[src/rtl/mem_stage_hs_if.sv]
// Data-memory port of the MEM stage: valid/ready request channel plus a response channel.
// The master holds a request stable until it is accepted. The response is only valid/err/rdata.
interface mem_stage_hs_if #(
  parameter int ADDR_W = 32
);
  logic              req_valid;
  logic              req_ready;
  logic [ADDR_W-1:0] addr;
  logic              we;
  logic [3:0]        be;
  logic [31:0]       wdata;
  logic              rsp_valid;
  logic              rsp_err;
  logic [31:0]       rdata;

  modport master (
    output req_valid, addr, we, be, wdata,
    input  req_ready, rsp_valid, rsp_err, rdata
  );

  modport slave (
    input  req_valid, addr, we, be, wdata,
    output req_ready, rsp_valid, rsp_err, rdata
  );
endinterface

[src/rtl/mem_stage_hs.sv]
// RV32I MEM stage with a variable-latency memory port, alignment checks and bus/timeout faults.
// Non-memory ops reach MEM/WB in 1 cycle; accesses hold the pipe via mem_stall_o; stall_i parks a finished result in DONE.
module mem_stage_hs #(
  parameter int ADDR_W           = 32,
  parameter int TIMEOUT_CYCLES   = 256,
  parameter bit CHECK_LOAD_ALIGN = 1'b1
) (
  input  logic                  clk_i,
  input  logic                  rst_i,
  input  logic                  stall_i,
  input  logic                  flush_i,
  input  logic [31:0]           alu_result_i,
  input  logic [31:0]           store_data_i,
  input  logic                  memread_i,
  input  logic                  memwrite_i,
  input  logic [2:0]            width_select_i,
  input  logic                  regwrite_i,
  input  logic [4:0]            rd_addr_i,
  input  logic [1:0]            wb_sel_i,
  input  logic [31:0]           pc_address_i,
  input  logic                  ex_valid_i,
  output logic                  mem_stall_o,
  mem_stage_hs_if.master        dmem,
  output logic [31:0]           mem_data_o,
  output logic [31:0]           alu_result_o,
  output logic [31:0]           pc_address_o,
  output logic                  regwrite_o,
  output logic [4:0]            rd_addr_o,
  output logic [1:0]            wb_sel_o,
  output logic                  mem_valid_o,
  output logic                  exc_valid_o,
  output logic [3:0]            exc_cause_o,
  output logic [31:0]           exc_addr_o
);

  typedef enum logic [1:0] {IDLE, REQ, WAIT, DONE} state_t;

  typedef struct packed {
    logic [31:0] mem_data;
    logic [31:0] alu_result;
    logic [31:0] pc;
    logic        regwrite;
    logic [4:0]  rd;
    logic [1:0]  wb_sel;
    logic        valid;
    logic        exc_valid;
    logic [3:0]  exc_cause;
    logic [31:0] exc_addr;
  } wb_t;

  localparam int CNT_W = (TIMEOUT_CYCLES > 1) ? $clog2(TIMEOUT_CYCLES) : 1;
  localparam logic [CNT_W-1:0] TMO_LAST = CNT_W'(TIMEOUT_CYCLES - 1);

  state_t            state_q, state_d;
  wb_t               wb_q, wb_d, res_q, pass_wb, rsp_wb;
  logic              wb_load, capture, res_latch;

  logic [31:0]       h_alu, h_pc;
  logic              h_store, h_regwrite, killed_q;
  logic [2:0]        h_width;
  logic [4:0]        h_rd;
  logic [1:0]        h_wb_sel;
  logic [ADDR_W-1:0] req_addr_q;
  logic [3:0]        req_be_q;
  logic [31:0]       req_wdata_q;
  logic              req_we_q;
  logic [CNT_W-1:0]  tmo_cnt_q;

  logic        mem_op, legal, misaligned, access, mis_exc;
  logic        rsp_done, tmo_hit, complete, fault;
  logic [3:0]  be_d;
  logic [31:0] wdata_d, load_val;
  logic [7:0]  rsp_byte;
  logic [15:0] rsp_half;

  // EX-side decode: legality, alignment and the request lanes to register
  always_comb begin
    mem_op = memread_i | memwrite_i;
    if (memwrite_i) legal = width_select_i inside {3'b000, 3'b001, 3'b010};
    else            legal = width_select_i inside {3'b000, 3'b001, 3'b010, 3'b100, 3'b101};
    misaligned = ((width_select_i[1:0] == 2'b01) & alu_result_i[0]) |
                 ((width_select_i[1:0] == 2'b10) & (alu_result_i[1:0] != 2'b00));
    misaligned = misaligned & (memwrite_i | CHECK_LOAD_ALIGN);
    access  = ex_valid_i & mem_op & legal & ~misaligned;
    mis_exc = ex_valid_i & mem_op & legal & misaligned;
    unique case (width_select_i[1:0])
      2'b00: begin
        be_d    = 4'b0001 << alu_result_i[1:0];
        wdata_d = {4{store_data_i[7:0]}};
      end
      2'b01: begin
        be_d    = alu_result_i[1] ? 4'b1100 : 4'b0011;
        wdata_d = {2{store_data_i[15:0]}};
      end
      default: begin
        be_d    = 4'b1111;
        wdata_d = store_data_i;
      end
    endcase
  end

  always_comb begin
    pass_wb            = '0;
    pass_wb.alu_result = alu_result_i;
    pass_wb.pc         = pc_address_i;
    pass_wb.regwrite   = regwrite_i & ~mis_exc;
    pass_wb.rd         = rd_addr_i;
    pass_wb.wb_sel     = wb_sel_i;
    pass_wb.valid      = ex_valid_i;
    pass_wb.exc_valid  = mis_exc;
    pass_wb.exc_cause  = mis_exc ? (memwrite_i ? 4'd6 : 4'd4) : 4'd0;
    pass_wb.exc_addr   = mis_exc ? alu_result_i : 32'd0;
  end

  // Completion: a response in WAIT, or the timeout expiring in REQ/WAIT
  always_comb begin
    rsp_done = (state_q == WAIT) & dmem.rsp_valid;
    tmo_hit  = (TIMEOUT_CYCLES != 0) && ((state_q == REQ) || (state_q == WAIT)) &&
               (tmo_cnt_q == TMO_LAST) && !rsp_done;
    complete = rsp_done | tmo_hit;
    fault    = (rsp_done & dmem.rsp_err) | tmo_hit;
  end

  always_comb begin
    rsp_byte = dmem.rdata[{h_alu[1:0], 3'b000} +: 8];
    rsp_half = h_alu[1] ? dmem.rdata[31:16] : dmem.rdata[15:0];
    unique case (h_width)
      3'b000:  load_val = {{24{rsp_byte[7]}}, rsp_byte};
      3'b001:  load_val = {{16{rsp_half[15]}}, rsp_half};
      3'b100:  load_val = {24'd0, rsp_byte};
      3'b101:  load_val = {16'd0, rsp_half};
      default: load_val = dmem.rdata;
    endcase
    rsp_wb            = '0;
    rsp_wb.mem_data   = (h_store | fault) ? 32'd0 : load_val;
    rsp_wb.alu_result = h_alu;
    rsp_wb.pc         = h_pc;
    rsp_wb.regwrite   = h_regwrite & ~fault;
    rsp_wb.rd         = h_rd;
    rsp_wb.wb_sel     = h_wb_sel;
    rsp_wb.valid      = 1'b1;
    rsp_wb.exc_valid  = fault;
    rsp_wb.exc_cause  = fault ? (h_store ? 4'd7 : 4'd5) : 4'd0;
    rsp_wb.exc_addr   = fault ? h_alu : 32'd0;
  end

  function automatic wb_t kill_fix(input wb_t w, input logic k);
    kill_fix = w;
    if (k) begin
      kill_fix.valid     = 1'b0;
      kill_fix.regwrite  = 1'b0;
      kill_fix.exc_valid = 1'b0;
      kill_fix.exc_cause = 4'd0;
      kill_fix.exc_addr  = 32'd0;
    end
  endfunction

  always_ff @(posedge clk_i) begin
    if (rst_i) state_q <= IDLE;
    else       state_q <= state_d;
  end

  always_comb begin
    state_d     = state_q;
    mem_stall_o = 1'b0;
    wb_load     = 1'b0;
    wb_d        = wb_q;
    capture     = 1'b0;
    res_latch   = 1'b0;
    unique case (state_q)
      IDLE: begin
        mem_stall_o = access;
        if (flush_i) begin
          wb_load = 1'b1;
          wb_d    = '0;
        end else if (!stall_i) begin
          wb_load = 1'b1;
          if (access) begin
            capture = 1'b1;
            wb_d    = '0;
            state_d = REQ;
          end else begin
            wb_d = pass_wb;
          end
        end
      end
      REQ, WAIT: begin
        // Release EX in the completing cycle so the finished op is not re-issued
        mem_stall_o = ~complete;
        if ((state_q == REQ) && dmem.req_ready) state_d = WAIT;
        if (complete) begin
          if (!stall_i) begin
            wb_load = 1'b1;
            wb_d    = kill_fix(rsp_wb, killed_q | flush_i);
            state_d = IDLE;
          end else begin
            res_latch = 1'b1;
            state_d   = DONE;
          end
        end
      end
      DONE: begin
        mem_stall_o = stall_i;
        if (!stall_i) begin
          wb_load = 1'b1;
          wb_d    = kill_fix(res_q, killed_q | flush_i);
          state_d = IDLE;
        end
      end
      default: state_d = IDLE;
    endcase
  end

  always_ff @(posedge clk_i) begin
    if (rst_i) begin
      wb_q        <= '0;
      res_q       <= '0;
      h_alu       <= '0;
      h_pc        <= '0;
      h_store     <= 1'b0;
      h_width     <= '0;
      h_regwrite  <= 1'b0;
      h_rd        <= '0;
      h_wb_sel    <= '0;
      killed_q    <= 1'b0;
      req_addr_q  <= '0;
      req_be_q    <= '0;
      req_wdata_q <= '0;
      req_we_q    <= 1'b0;
      tmo_cnt_q   <= '0;
    end else begin
      if (wb_load)   wb_q  <= wb_d;
      if (res_latch) res_q <= rsp_wb;
      if (capture) begin
        h_alu       <= alu_result_i;
        h_pc        <= pc_address_i;
        h_store     <= memwrite_i;
        h_width     <= width_select_i;
        h_regwrite  <= regwrite_i;
        h_rd        <= rd_addr_i;
        h_wb_sel    <= wb_sel_i;
        killed_q    <= 1'b0;
        req_addr_q  <= {alu_result_i[ADDR_W-1:2], 2'b00};
        req_be_q    <= be_d;
        req_wdata_q <= wdata_d;
        req_we_q    <= memwrite_i;
      end else if ((state_q != IDLE) && flush_i) begin
        killed_q <= 1'b1;
      end
      tmo_cnt_q <= ((state_q == REQ) || (state_q == WAIT)) ? tmo_cnt_q + 1'b1 : '0;
    end
  end

  assign dmem.req_valid = (state_q == REQ);
  assign dmem.addr      = req_addr_q;
  assign dmem.we        = req_we_q;
  assign dmem.be        = req_be_q;
  assign dmem.wdata     = req_wdata_q;

  assign mem_data_o   = wb_q.mem_data;
  assign alu_result_o = wb_q.alu_result;
  assign pc_address_o = wb_q.pc;
  assign regwrite_o   = wb_q.regwrite;
  assign rd_addr_o    = wb_q.rd;
  assign wb_sel_o     = wb_q.wb_sel;
  assign mem_valid_o  = wb_q.valid;
  assign exc_valid_o  = wb_q.exc_valid;
  assign exc_cause_o  = wb_q.exc_cause;
  assign exc_addr_o   = wb_q.exc_addr;

endmodule
[src/flat_wrapper.sv]
// flat-port wrapper written by rule: the top's interface ports become plain ports
module mem_stage_hs_flat 
#(
  parameter int ADDR_W           = 32,
  parameter int TIMEOUT_CYCLES   = 256,
  parameter bit CHECK_LOAD_ALIGN = 1'b1
)
  (clk_i, rst_i, stall_i, flush_i, alu_result_i, store_data_i, memread_i, memwrite_i, width_select_i, regwrite_i, rd_addr_i, wb_sel_i, pc_address_i, ex_valid_i, mem_stall_o, mem_data_o, alu_result_o, pc_address_o, regwrite_o, rd_addr_o, wb_sel_o, mem_valid_o, exc_valid_o, exc_cause_o, exc_addr_o, dmem_req_valid, dmem_addr, dmem_we, dmem_be, dmem_wdata, dmem_req_ready, dmem_rsp_valid, dmem_rsp_err, dmem_rdata);
  mem_stage_hs_if #(.ADDR_W(ADDR_W)) dmem_i ();
  input  logic clk_i;
  input  logic rst_i;
  input  logic stall_i;
  input  logic flush_i;
  input  logic [31:0] alu_result_i;
  input  logic [31:0] store_data_i;
  input  logic memread_i;
  input  logic memwrite_i;
  input  logic [2:0] width_select_i;
  input  logic regwrite_i;
  input  logic [4:0] rd_addr_i;
  input  logic [1:0] wb_sel_i;
  input  logic [31:0] pc_address_i;
  input  logic ex_valid_i;
  output logic mem_stall_o;
  output logic [31:0] mem_data_o;
  output logic [31:0] alu_result_o;
  output logic [31:0] pc_address_o;
  output logic regwrite_o;
  output logic [4:0] rd_addr_o;
  output logic [1:0] wb_sel_o;
  output logic mem_valid_o;
  output logic exc_valid_o;
  output logic [3:0] exc_cause_o;
  output logic [31:0] exc_addr_o;
  output wire logic [$bits(dmem_i.req_valid)-1:0] dmem_req_valid;
  output wire logic [$bits(dmem_i.addr)-1:0] dmem_addr;
  output wire logic [$bits(dmem_i.we)-1:0] dmem_we;
  output wire logic [$bits(dmem_i.be)-1:0] dmem_be;
  output wire logic [$bits(dmem_i.wdata)-1:0] dmem_wdata;
  input wire logic [$bits(dmem_i.req_ready)-1:0] dmem_req_ready;
  input wire logic [$bits(dmem_i.rsp_valid)-1:0] dmem_rsp_valid;
  input wire logic [$bits(dmem_i.rsp_err)-1:0] dmem_rsp_err;
  input wire logic [$bits(dmem_i.rdata)-1:0] dmem_rdata;
  assign dmem_req_valid = dmem_i.req_valid;
  assign dmem_addr = dmem_i.addr;
  assign dmem_we = dmem_i.we;
  assign dmem_be = dmem_i.be;
  assign dmem_wdata = dmem_i.wdata;
  assign dmem_i.req_ready = dmem_req_ready;
  assign dmem_i.rsp_valid = dmem_rsp_valid;
  assign dmem_i.rsp_err = dmem_rsp_err;
  assign dmem_i.rdata = dmem_rdata;
  mem_stage_hs #(.ADDR_W(ADDR_W), .TIMEOUT_CYCLES(TIMEOUT_CYCLES), .CHECK_LOAD_ALIGN(CHECK_LOAD_ALIGN)) u_core (.clk_i(clk_i), .rst_i(rst_i), .stall_i(stall_i), .flush_i(flush_i), .alu_result_i(alu_result_i), .store_data_i(store_data_i), .memread_i(memread_i), .memwrite_i(memwrite_i), .width_select_i(width_select_i), .regwrite_i(regwrite_i), .rd_addr_i(rd_addr_i), .wb_sel_i(wb_sel_i), .pc_address_i(pc_address_i), .ex_valid_i(ex_valid_i), .mem_stall_o(mem_stall_o), .dmem(dmem_i), .mem_data_o(mem_data_o), .alu_result_o(alu_result_o), .pc_address_o(pc_address_o), .regwrite_o(regwrite_o), .rd_addr_o(rd_addr_o), .wb_sel_o(wb_sel_o), .mem_valid_o(mem_valid_o), .exc_valid_o(exc_valid_o), .exc_cause_o(exc_cause_o), .exc_addr_o(exc_addr_o));
endmodule
[config.mk]
export PLATFORM = asap7
export DESIGN_NAME = mem_stage_hs_flat
export DESIGN_NICKNAME = d
export VERILOG_FILES = /design/src/rtl/mem_stage_hs_if.sv /design/src/rtl/mem_stage_hs.sv /design/src/flat_wrapper.sv
export SDC_FILE = /design/constraint.sdc
export NUM_CORES = 1
export LEC_CHECK = 0
export BUFFER_PORTS_ARGS = -buffer_cell BUFx2_ASAP7_75t_R
export CAP_MARGIN = 10
export CORE_ASPECT_RATIO = 2
export CORE_MARGIN = 1.2
export CORE_UTILIZATION = 58
export CORNER = TC
export DETAILED_ROUTE_END_ITERATION = 7
export PLACE_DENSITY = 0.83
export SETUP_SLACK_MARGIN = 2.0
export SLEW_MARGIN = 0
export SYNTH_ARGS = -nofsm -noshare
export SYNTH_HDL_FRONTEND = slang
export SYNTH_SLANG_ARGS = --single-unit
[constraint.sdc]
# times in ps, capacitances in fF
create_clock -name clk_i -period 660 [get_ports clk_i]
set_clock_uncertainty 20 [all_clocks]
set_input_delay 198 -clock clk_i [delete_from_list [all_inputs] [get_ports clk_i]]
set_output_delay 198 -clock clk_i [all_outputs]
set_load 0.5 [all_outputs]
* Word-level counts from Yosys, hierarchy flattened
Index checks and enable logic that the tools add are counted.
** Storage, ports and cells
- Register bits :: 437
- Bits of input ports :: 149
- Output and inout port bits :: 213
- Word-level logic and storage cells :: 141
** Operators by class
- $add $sub $neg :: 1
- Equal/unequal tests :: 21
- Shift operators :: 2
- Mux-type cells :: 44
- Bitwise operators :: 21
- Reductions and logical operators :: 19
** Operators with widths (count)
- two-way mux 142 bit :: 5
- case mux 142 bit (3 select lines) :: 1
- case mux 32 bit (4 select lines) :: 1
- two-way mux 110 bit :: 1
- two-way mux 32 bit :: 3
- two-way mux 38 bit :: 2
- case mux 32 bit (2 select lines) :: 1
- variable part select 32 x 6 -> 8 bit :: 1
- two-way mux 2 bit :: 9
- two-way mux 16 bit :: 1
- two-way mux 1 bit :: 13
- equality test 3 bit, second input constant :: 4
- two-way mux 4 bit :: 3
- AND 1 bit :: 10
- AND reduction 5 bit :: 2
- adder 8 x 1 -> 8 bit, second input constant :: 1
- equality test 8 bit, second input constant :: 1
- != test 2 bit, second input constant :: 4
- case mux 4 bit (2 select lines) :: 1
- equality test 2 bit, second input constant :: 3
- equality test 3 x 1 -> 1 bit, second input constant :: 2
- zero test 3 bit :: 2
- OR 1 bit :: 6
- case mux 1 bit (3 select lines) :: 2
- other kinds (16) :: 29

* Logic depth before layout (Yosys ltp)
Gate-level depths: netlist of the first run.
- Depth after elaboration :: 11
- Mapped depth :: 10

* Worst setup path before layout of the first run
OpenSTA, ideal clock, no wires.
- Path type :: input to output
- Start :: input width_select_i[0]
- End :: output mem_stall_o
- Data arrival time :: 422.5 ps
- Required time :: 442.0 ps
- Path slack :: 19.5 ps
- Stages on the path :: 8
- Cells stage by stage :: BUFx2 AND2x2 OR4x1 NOR3x1 BUFx2 BUFx2 AO21x1 AO21x1
** Between the ends
- Longest elaborated chain between the ends :: 6
** Ends and longest elaborated chain
- start: declaration :: line flat_wrapper.sv:18 : input logic [2:0] width_select_i;
- equality test 3 x 1 -> 1 bit (tied with other cells) :: line mem_stage_hs.sv:79, mem_stage_hs.sv:80
- nonzero test 5 bit (tied with other cells) :: line mem_stage_hs.sv:80 : else legal = width_select_i inside {3'b000, 3'b001, 3'b010, 3'b100, 3'b101};
- two-way mux 1 bit or OR 1 bit (tied branches) :: line mem_stage_hs.sv:79, mem_stage_hs.sv:81
- AND 1 bit or NOT 1 bit (tied branches) :: line mem_stage_hs.sv:84 : access = ex_valid_i & mem_op & legal & ~misaligned;
- AND 1 bit (*) :: line mem_stage_hs.sv:84
- case mux 1 bit (3 select lines) (*) :: line mem_stage_hs.sv:170 : unique case (state_q)
- end: declaration :: line flat_wrapper.sv:24 : output logic mem_stall_o;
Mark *: on every way between the ends. The rest lies on a longest branch, timed or not.

* Final worst setup path of the first run
- Start :: register u_core.tmo_cnt_q[0]
- End :: output mem_stall_o
** Between the ends
- Longest elaborated chain between the ends :: 6
** Ends and longest elaborated chain
- start: declaration :: line mem_stage_hs.sv:67 : logic [CNT_W-1:0] tmo_cnt_q;
- start signal: assignment :: line mem_stage_hs.sv:250 : tmo_cnt_q <= ((state_q == REQ) || (state_q == WAIT)) ? tmo_cnt_q + 1'b1 : '0;
- equality test 8 bit :: line mem_stage_hs.sv:119 : (tmo_cnt_q == TMO_LAST) && !rsp_done;
- logical AND 1 bit :: line mem_stage_hs.sv:118 : tmo_hit = (TIMEOUT_CYCLES != 0) && ((state_q == REQ) || (state_q == WAIT)) &&
- logical AND 1 bit :: line mem_stage_hs.sv:119
- OR 1 bit :: line mem_stage_hs.sv:120 : complete = rsp_done | tmo_hit;
- NOT 1 bit :: line mem_stage_hs.sv:189 : mem_stall_o = ~complete;
- case mux 1 bit (3 select lines) :: line mem_stage_hs.sv:170
Every way passes these cells.

==> summary.md, run 1 <==
| Metric | Value |
|---|---|
| Switching portion of total power | 33.8% |
| Area leader, netlist | DFFHQNx1 |
| Status | finished, final reports clean |
| Cell Area, Synth | 288 µm² |
| CTS tree | built |
| Drc violations | 0 |
| First-pass GRT wire length | 10,300 µm |
| Hold_buf cts | 0 |
| N_diodes | 0 |
| Root buffer cell | BUFx8 |
| CP endpoint kind | primary output |
| Worst path top cell family by delay | simple AND/OR/NAND/NOR gates |
| Setup violators final | 0 |
| Most instantiated cells after synthesis | 402 x DFFHQNx1, 339 x INVx1, 227 x OA211x2 |
| Final hold violation count | 0 |
| Hpwl dp | 4470 µm |
| Flop pwr share | 42.0% |
| Slew HR | 10.5% |
| Initial Util | 58.7% |
| Worst path slowest cell | DFFHQNx1 |
| Die area | 615 µm² |
| TNS Setup | 0 ps |
| Maximum clock path buffer count | 3 |
| Sequential fraction of the synthesis area | 40.7% |
| DRT antenna net count | 0 |
| FILL cells | 2,405 |
| Final Max Slew Viols | 0 |
| Max Cap Viol | 0 |
| Skew-Pair Late Insertion Delay | 91 ps |
| R2r startpoint | u_core.state_q[0] |
| Wire per inst | 2.65 µm |
| Maximum VDD drop | 5130 µV |
| CTS sink count | 402 |
| Ys Warns | 1 |
| Share of layout cells above drive strength 1 | 41.9% |
| Vias in the first global route | 18,800 |
| Crit path max fanout | 5 |
| Wire length on M4 | 1250 µm |
| Most frequent cell on the critical path | AO21x1 |
| GRT overflow | 0 |
| Post-layout min period | 626 ps |
| Worst-Margin Slew | 286 ps |
| Pre-antenna DRT Iters | 4 |
| # IOs | 362 |
| Most common cell in the netlist | DFFHQNx1 |
| Pwr/cell area | 7980 mW/mm² |
| Clock transition at path regs | 20 ps |
| Port Buffers | 358 |
| Worst hold stages | 1 |
| Core ar. | 490 µm² |
| FF+latch count, synth | 402 |
| H-tree lvl count | 1 |
| Die Width | 18.2 µm |
| Max incr delay on CP | 69 ps |
| Final Core Density | 63.7% |
| Maximum clock frequency | 1.60 GHz |
| Layout Nets | 2,467 |
| Sw Pwr | 0.000843 W |
| Hold crit path type | flop to flop |
| Syn_area_per_cell | 0.134 µm² |
| RSZ-0062 raised after global routing | false |
| Startpoint Class | flop |
| Via count | 21,600 |
| CP bufs+invs | 1 |
| Detailed-route vias per instance | 8.45 |
| Hold path start | u_core.res_q[37] |
| Internal power | 0.00165 W |
| TritonCTS Buffers | 19 |
| Worst-path cell chain | OR5x1 > OR4x1 > AO21x1 > AND2x2 > OA211x2 > AO21x1 > BUFx2 |
| Ys async rst share | 0% |
| Largest net degree at the start of global routing | 170 |
| Routed wl M3 | 2980 µm |
| Drt total wl | 6790 µm |
| Capturing point of the worst reg2reg path | u_core.pc_address_o[8] |
| Area share of the largest cell type after synthesis | 40.7% |
| Lkg Pwr | 280 nW |
| Buffer count from post-CTS setup fixing | 0 |
| Ys flop type | DFFHQNx1 |
| Row cnt | 116 |
| Required @ worst endpoint | 442 ps |
| Post-cts resize count | 0 |
| Die Y | 33.9 µm |
| Detailed Route Iter0 Violations | 710 |
| Worst path arrival time | 408 ps |
| Area grow syn2layout | 8.52% |
| Worst R2R Setup Slack | 99 ps |
| Total track usage | 12.7% |
| Combinational Power Share | 39.8% |
| WL M2 | 2450 µm |
| Clock share of power | 18.2% |
| Period utilization | 94.8% |
| Synth unique cells | 35 |
| Synth area leaders | DFFHQNx1 41%, OA211x2 9.2%, OA222x2 6.4% |
| Mapped Cells | 2,143 |
| Gpl congestion | 0.573 |
| WS Path Type | flop to primary output |
| Worst Reg-to-Reg Cells | 9 |
| Hold Path End | u_core.res_q[37] |
## routing by layer
metal / vias up / part of all wire (%) / track usage (%)
M4: 118 / 18 / 5.24
M6: 0 / 0.015 / 0
M2: 11600 / 36 / 32.5
M5: 4 / 1.5 / 1.55
M1: 7945 / - / -
M7: - / 0 / 0
M3: 1981 / 44 / 23.1
## registers in the layout (all words and copies together), names as in the netlist, 5 cells and up
name,count
u_core.h_pc,32
u_core.rd_addr_o,5
u_core.exc_addr_o,32
u_core.pc_address_o,32
u_core.alu_result_o,32
u_core.h_alu,31
u_core.h_rd,5
u_core.mem_data_o,32
u_core.tmo_cnt_q,8
u_core.res_q,139
u_core.dmem.wdata,32
## metrics by stage
stage	instance area, µm²	total power (W)	hold slack, ps	instances	setup WS (ps)
finish	312	0.00249	35.6	2561	34.1
global route	312	0.00257	39.3	2561	18.8
detailed placement	305	0.00206	35.7	2529	48.4
global placement	305	0.00205	35.3	2529	50.2
CTS	312	0.00249	35.7	2561	32.2
floorplan	288	0.00189	31.6	2145	19.5
## cells by family (layout without fill, tap and decap cells)
group / after synthesis / count (layout) / share of synthesized area [%]
buffers and inverters: 578 / 762 / 12.0
xor gates and xnor gates: 3 / 3 / 0.167
AOI/OAI and AO/OA: 684 / 684 / 32.5
other: 1 / 3 / 0.0152
and+or+nand+nor: 475 / 475 / 14.6
DFF: 402 / 402 / 40.7
## area by class of cell
cell class	count	area [µm²]	share of cell area [%]
Multi-Input combinational cell	1162	136	43.6
Sequential cell	402	117	37.5
Timing Repair Buffer	391	30.1	9.63
Inverter	339	14.9	4.76
Tap cell	232	6.77	2.17
Clock buffer	25	6.49	2.08
Clock inverter	7	0.612	0.196
Tie cell	3	0.131	0.0420
## power groups by stage
stage               clock [W]  sequential [W]  combinational [W]
finish               0.000454         0.00105           0.000992
global route         0.000473         0.00105            0.00104
CTS                  0.000455         0.00105           0.000988
detailed placement          0         0.00108           0.000983
global placement            0         0.00108           0.000978
floorplan                   0         0.00106           0.000827
## worst register-to-register path: cells and delay by family (launching register included)
kind	cells	stage delay [ps]
AOI/OAI and AO/OA	2	184
buffers and inverters	4	141
and+or+nand+nor	3	106
DFF	1	97
## worst max-delay path by stage
stage | from | end | cells after the start
final | u_core.tmo_cnt_q[0] | mem_stall_o | 7
after global routing | u_core.tmo_cnt_q[0] | mem_stall_o | 7
after CTS | u_core.tmo_cnt_q[0] | mem_stall_o | 7
after detailed placement | width_select_i[0] | mem_stall_o | 7
after global placement | width_select_i[0] | mem_stall_o | 7
after floorplan | width_select_i[0] | mem_stall_o | 8
## cell usage in the layout, fill, tap and decap left out, types with 3 or more instances in the layout
| master | count |
|---|---|
| AND2x2 | 59 |
| AND3x1 | 106 |
| AND4x1 | 9 |
| AO21x1 | 37 |
| AO21x2 | 3 |
| AO221x1 | 7 |
| AO222x2 | 17 |
| AO22x1 | 43 |
| AO32x1 | 37 |
| AOI211x1 | 94 |
| AOI21x1 | 41 |
| AOI221x1 | 14 |
| BUFx10 | 3 |
| BUFx16f | 16 |
| BUFx2 | 358 |
| BUFx3 | 21 |
| BUFx4f | 3 |
| BUFx6f | 10 |
| BUFx8 | 3 |
| DFFHQNx1 | 402 |
| INVx1 | 338 |
| INVx3 | 5 |
| NAND2x1 | 117 |
| NOR2x1 | 10 |
| OA211x2 | 227 |
| OA21x2 | 11 |
| OA222x2 | 105 |
| OA22x2 | 14 |
| OAI21x1 | 33 |
| OR2x2 | 111 |
| OR3x1 | 53 |
| OR4x1 | 5 |
| TIELOx1 | 3 |
Power figures use the tool's default switching activity.
==> inputs of run 2 (changes only) <==
CORE_UTILIZATION = 40   (was 58)
PLACE_DENSITY = default   (was 0.83)
==> run 2 against run 1 <==
Compared with the run above: hold slack worse by 0.090 ps; first-iteration DRC count down 29%; highest routed layer is now M5; via count about the same; clock-buffer cell count up 3.
==> summary.md, run 2 (synthesized netlist as in run 1, its figures left out) <==
| Metric | Value |
|---|---|
| Core ar. | 709 µm² (was 490 µm²) |
| Required @ worst endpoint | 442 ps (about the same) |
| WHS | 35.5 ps (was 35.6 ps) |
| Lkg Pwr | 283 nW (was 280 nW) |
| Status | finished, final reports clean (unchanged) |
| TritonCTS Buffers | 21 (was 19) |
| M2 Use GR | 23.4% (was 32.5%) |
| Worst path arrival time | 410 ps (was 408 ps) |
| Hold_buf cts | 0 (unchanged) |
| Reg with most FFs | u_core.res_q (unchanged) |
| CTS sink count | 402 (unchanged) |
| GRT M4 Usage | 3.34% (was 5.24%) |
| Worst Reg-to-Reg Cells | 8 (was 9) |
| Wire per inst | 3.16 µm (was 2.65 µm) |
| Most Used Layer, Global Route | M3 (was M2) |
| Final Max Slew Viols | 0 (unchanged) |
| Startpoint Class | flop (unchanged) |
| Slew HR | 19.8% (was 10.5%) |
| Max Cap Viol | 0 (unchanged) |
| Die Width | 21.4 µm (was 18.2 µm) |
| Most frequent cell on the critical path | AO21x1 (unchanged) |
| Largest net degree at the start of global routing | 117 (was 170) |
| Worst path slowest cell | DFFHQNx1 (unchanged) |
| Final Core Density | 44.5% (was 63.7%) |
| Buffer count from post-CTS setup fixing | 0 (unchanged) |
| Hold crit path type | flop to flop (unchanged) |
| CTS tree | built (unchanged) |
| Pwr/cell area | 8190 mW/mm² (was 7980 mW/mm²) |
| Initial Util | 40.6% (was 58.7%) |
| Drc violations | 0 (unchanged) |
| Post-layout min period | 628 ps (was 626 ps) |
| RSZ-0062 raised after global routing | false (unchanged) |
| DRT antenna net count | 0 (unchanged) |
| H-tree lvl count | 1 (unchanged) |
| Detailed-route vias per instance | 8.27 (was 8.45) |
| Share of layout cells above drive strength 1 | 42.2% (was 41.9%) |
| Multi-input logic area | 136 µm² (unchanged) |
| Maximum VDD drop | 3570 µV (was 5130 µV) |
| Final hold violation count | 0 (unchanged) |
| # IOs | 362 (unchanged) |
| Area grow syn2layout | 9.68% (was 8.52%) |
| Die Y | 40.3 µm (was 33.9 µm) |
| Worst-Margin Slew | 256 ps (was 286 ps) |
| Root buffer cell | BUFx8 (unchanged) |
| Worst hold stages | 1 (unchanged) |
| TNS Setup | 0 ps (unchanged) |
| FILL cells | 3,468 (was 2,405) |
| Pre-antenna DRT Iters | 4 (unchanged) |
| Vias in the first global route | 19,900 (was 18,800) |
| Period utilization | 95.2% (was 94.8%) |
| Most frequent cells in the layout | 402 x DFFHQNx1, 358 x BUFx2, 338 x INVx1 (unchanged) |
| Total track usage | 11.0% (was 12.7%) |
| Setup violators final | 0 (unchanged) |
| Post-cts resize count | 0 (unchanged) |
| Skew-Pair Late Insertion Delay | 94 ps (was 91 ps) |
| CP endpoint kind | primary output (unchanged) |
| First-pass GRT wire length | 12,000 µm (was 10,300 µm) |
| GRT overflow | 0 (unchanged) |
| WS Path Type | flop to primary output (unchanged) |
| Via count | 21,600 (about the same) |
| Layout Nets | 2,474 (was 2,467) |
| Most common cell after layout, fill and taps aside | DFFHQNx1 (unchanged) |
| Largest register FFs | 139 (unchanged) |
| Drt total wl | 8260 µm (was 6790 µm) |
| Port Buffers | 358 (unchanged) |
| Gpl congestion | 0.597 (was 0.573) |
| Detailed Route Iter0 Violations | 507 (was 710) |
| Max incr delay on CP | 69 ps (about the same) |
| Register area | 117 µm² (unchanged) |
| Clock transition at path regs | 19 ps (was 20 ps) |
| Maximum clock path buffer count | 3 (unchanged) |
| Die area | 862 µm² (was 615 µm²) |
| Crit path max fanout | 5 (unchanged) |
| Maximum clock frequency | 1.59 GHz (was 1.60 GHz) |
| Worst-path cell chain | OR5x1 > OR4x1 > AO21x1 > AND2x2 > OA211x2 > AO21x1 > BUFx2 (unchanged) |
| N_diodes | 0 (unchanged) |
| Row cnt | 139 (was 116) |
| GRT M3 Usage | 24.1% (was 23.1%) |
| Hpwl dp | 5520 µm (was 4470 µm) |
==> run 2: metal layers <==
layer | wire [µm] | vias up
M1 | - | 7961
M2 | 2930 | 12000
M3 | 4210 | 1437
M4 | 867 | 197
M5 | 254 | 0
M6 | 0 | 0
M7 | 0 | -
==> run 2: area by class of cell <==
| class | count | share of cell area [%] |
|---|---|---|
| timing repair buffer | 396 | 9.65 |
| sequential | 402 | 37.1 |
| multi-input combinational | 1162 | 43.1 |
| inverter | 339 | 4.71 |
| tie | 3 | 0.0416 |
| clock buffer | 28 | 2.50 |
| clock inverter | 8 | 0.263 |
| tap | 278 | 2.57 |
==> run 2: path summary, 6_finish.rpt <==
kind / start / to / slack (ps)
worst max register to register: u_core.tmo_cnt_q[0] / u_core.res_q[22] / 166
worst min register to register: u_core.res_q[37] / u_core.res_q[37] / 36
worst max-delay path: u_core.tmo_cnt_q[0] / mem_stall_o / 32
worst min-delay path: u_core.res_q[37] / u_core.res_q[37] / 36
==> run 2: stage by stage <==
step	total power (W)	worst slack, ps	cells	cell area (µm²)
2_1_floorplan	0.00189	19.5	2145	288
5_1_grt	0.00267	17.2	2616	316
6_report	0.00258	32.0	2616	316
3_5_place_dp	0.00210	51.6	2580	307
4_1_cts	0.00260	26.9	2616	316
3_3_place_gp	0.00210	54.1	2580	307
==> run 2: critical path, delay by kind of cell (launching register included) <==
kind,cells,cell delay [ps]
simple gates,3,138
compound gates,3,89
flops,1,69
buf+inv,1,21
==> run 2: where the power goes <==
| group | switching, W | total (W) | internal [W] |
|---|---|---|---|
| Combinational | 0.000547 | 0.00102 | 0.000476 |
| Sequential | 0.0000760 | 0.00105 | 0.000970 |
| Clock | 0.000257 | 0.000515 | 0.000258 |
| Total | 0.000880 | 0.00258 | 0.00170 |
==> inputs of run 3 (changes only) <==
CORE_UTILIZATION = 56   (was 40)
PLACE_DENSITY = 0.8   (was default)
==> run 3 against run 2 <==
Compared with the run above: sequential power is essentially flat; design area is 0.71% lower; flip-flop and latch count stayed put; clock power down 7.2%; global-route usage grew 2.3 points; clock-buffer cell count shrank 1; core utilization is 17 points higher; hold slack worse by 0.54 ps; wire length down 11%; largest power group unchanged.
==> summary.md, run 3 (synthesized netlist as in run 1, its figures left out) <==
| Metric | Value |
|---|---|
| Worst path arrival time | 407 ps (was 410 ps) |
| CTS sink count | 402 (unchanged) |
| Largest register FFs | 139 (unchanged) |
| Placed Cells | 2,535 (was 2,580) |
| RSZ-0062 raised after global routing | false (unchanged) |
| Root buffer cell | BUFx8 (unchanged) |
| Status | finished, final reports clean (unchanged) |
| Hold_buf cts | 0 (unchanged) |
| Period utilization | 94.7% (was 95.2%) |
| Core ar. | 509 µm² (was 709 µm²) |
| Most frequent cells in the layout | 402 x DFFHQNx1, 357 x BUFx2, 338 x INVx1 (was 402 x DFFHQNx1, 358 x BUFx2, 338 x INVx1) |
| Max incr delay on CP | 97 ps (was 69 ps) |
| Via count | 21,500 (was 21,600) |
| Post-Layout Cell Count | 2,568 (was 2,616) |
| Most common cell after layout, fill and taps aside | DFFHQNx1 (unchanged) |
| WS Path Type | flop to primary output (unchanged) |
| Wire per inst | 2.86 µm (was 3.16 µm) |
| N_diodes | 0 (unchanged) |
| Lkg Pwr | 282 nW (was 283 nW) |
| Slew HR | 2.51% (was 19.8%) |
| Max Cap Viol | 0 (unchanged) |
| Reg with most FFs | u_core.res_q (unchanged) |
| Post-cts resize count | 0 (unchanged) |
| Share of layout cells above drive strength 1 | 42.0% (was 42.2%) |
| H-tree lvl count | 1 (unchanged) |
| TritonCTS Buffers | 20 (was 21) |
| Final Core Density | 61.5% (was 44.5%) |
| Layout Nets | 2,471 (was 2,474) |
| R2r startpoint | u_core.state_q[0] (was u_core.tmo_cnt_q[0]) |
| Maximum clock frequency | 1.60 GHz (was 1.59 GHz) |
| Crit path max fanout | 12 (was 5) |
| Pre-antenna DRT Iters | 6 (was 4) |
| CTS tree | built (unchanged) |
| Drc violations | 0 (unchanged) |
| Dpl ws | 45.6 ps (was 51.6 ps) |
| Maximum VDD drop | 4800 µV (was 3570 µV) |
| Clock transition at path regs | 20 ps (was 19 ps) |
| Skew-Pair Late Insertion Delay | 93 ps (was 94 ps) |
| Row cnt | 118 (was 139) |
| Hold crit path type | flop to flop (unchanged) |
| Gpl congestion | 0.606 (was 0.597) |
| Buffer count from post-CTS setup fixing | 0 (unchanged) |
| Detailed Route Iter0 Violations | 632 (was 507) |
| Pwr/cell area | 8060 mW/mm² (was 8190 mW/mm²) |
| Post-layout min period | 625 ps (was 628 ps) |
| Vias in the first global route | 20,000 (was 19,900) |
| Worst-Margin Slew | 312 ps (was 256 ps) |
| WHS | 35.0 ps (was 35.5 ps) |
| Largest net degree at the start of global routing | 129 (was 117) |
| Die Y | 34.5 µm (was 40.3 µm) |
| Die Width | 18.4 µm (was 21.4 µm) |
| Critical Path Start | u_core.state_q[0] (was u_core.tmo_cnt_q[0]) |
| Area grow syn2layout | 8.91% (was 9.68%) |
| Die area | 635 µm² (was 862 µm²) |
| # IOs | 362 (unchanged) |
| Setup violators final | 0 (unchanged) |
| First-pass GRT wire length | 11,100 µm (was 12,000 µm) |
| CP endpoint kind | primary output (unchanged) |
| Detailed-route vias per instance | 8.39 (was 8.27) |
| Drt total wl | 7350 µm (was 8260 µm) |
| Worst-path cell chain | INVx1 > OR3x1 > AND2x2 > OA211x2 > AO21x1 > BUFx2 (was OR5x1 > OR4x1 > AO21x1 > AND2x2 > OA211x2 > AO21x1 > BUFx2) |
| Initial Util | 56.5% (was 40.6%) |
| Port Buffers | 358 (unchanged) |
| GRT overflow | 0 (unchanged) |
| DRT antenna net count | 0 (unchanged) |
| Worst path slowest cell | DFFHQNx1 (unchanged) |
| Hpwl dp | 5040 µm (was 5520 µm) |
| Maximum clock path buffer count | 3 (unchanged) |
| Required @ worst endpoint | 442 ps (about the same) |
| Final WS setup | 35.0 ps (was 32.0 ps) |
| Total track usage | 13.3% (was 11.0%) |
| Startpoint Class | flop (unchanged) |
| Final Max Slew Viols | 0 (unchanged) |
| Worst R2R Setup Slack | 88 ps (was 166 ps) |
| Hold path start | u_core.res_q[37] (unchanged) |
| Final hold violation count | 0 (unchanged) |
| TNS Setup | 0 ps (unchanged) |
run 3: cell types whose count changed in the layout (fill, tap and decap cells not counted), moves of 2 or more:
cell    previous run  this run
INVx3              7         2
BUFx4f             2         5
BUFx6f            13        11
INVx5              0         2
run 3: metal layers:
layer	wire length (µm)	track usage, %	vias to the layer above	part of all wire (%)
M5	212	2.66	2	2.9
M1	-	-	7952	-
M4	981	4.66	217	13
M3	3790	29.1	1667	52
M6	0	0	0	0
M7	0	0	-	0
M2	2370	28.2	11700	32
run 3: path summary, 6_finish.rpt:
check | to | cells after the start
worst min register to register | u_core.res_q[37] | 1
worst max register to register | u_core.mem_data_o[17] | 9
worst min-delay path | u_core.res_q[37] | 1
worst max-delay path | mem_stall_o | 6
run 3: per-stage QoR:
stage / instance area, µm² / power, W
after floorplan: 288 / 0.00189
after global placement: 305 / 0.00207
after detailed placement: 305 / 0.00208
after CTS: 313 / 0.00253
after global routing: 313 / 0.00261
final: 313 / 0.00253
run 3: power breakdown:
part	leakage (nW)	internal (W)	switching, W	total, W
Clock	11.7	0.000228	0.000250	0.000478
Sequential	89.0	0.000969	0.0000772	0.00105
Combinational	182	0.000470	0.000533	0.00100
run 3: cell type report:
cell class | instances | area, µm²
Tie cell | 3 | 0.131
Timing Repair Buffer | 394 | 30.5
Tap cell | 236 | 6.88
Sequential cell | 402 | 117
Clock buffer | 27 | 7.09
Clock inverter | 5 | 0.569
Fill cell | 2551 | 196
Inverter | 339 | 14.9
Multi-Input combinational cell | 1162 | 136
run 3: worst max-delay path: cells and delay by family (launching register included):
| family | cells | cell delay (ps) |
|---|---|---|
| compound gates | 2 | 57 |
| simple gates | 2 | 89 |
| buf+inv | 2 | 69 |
| flops | 1 | 97 |
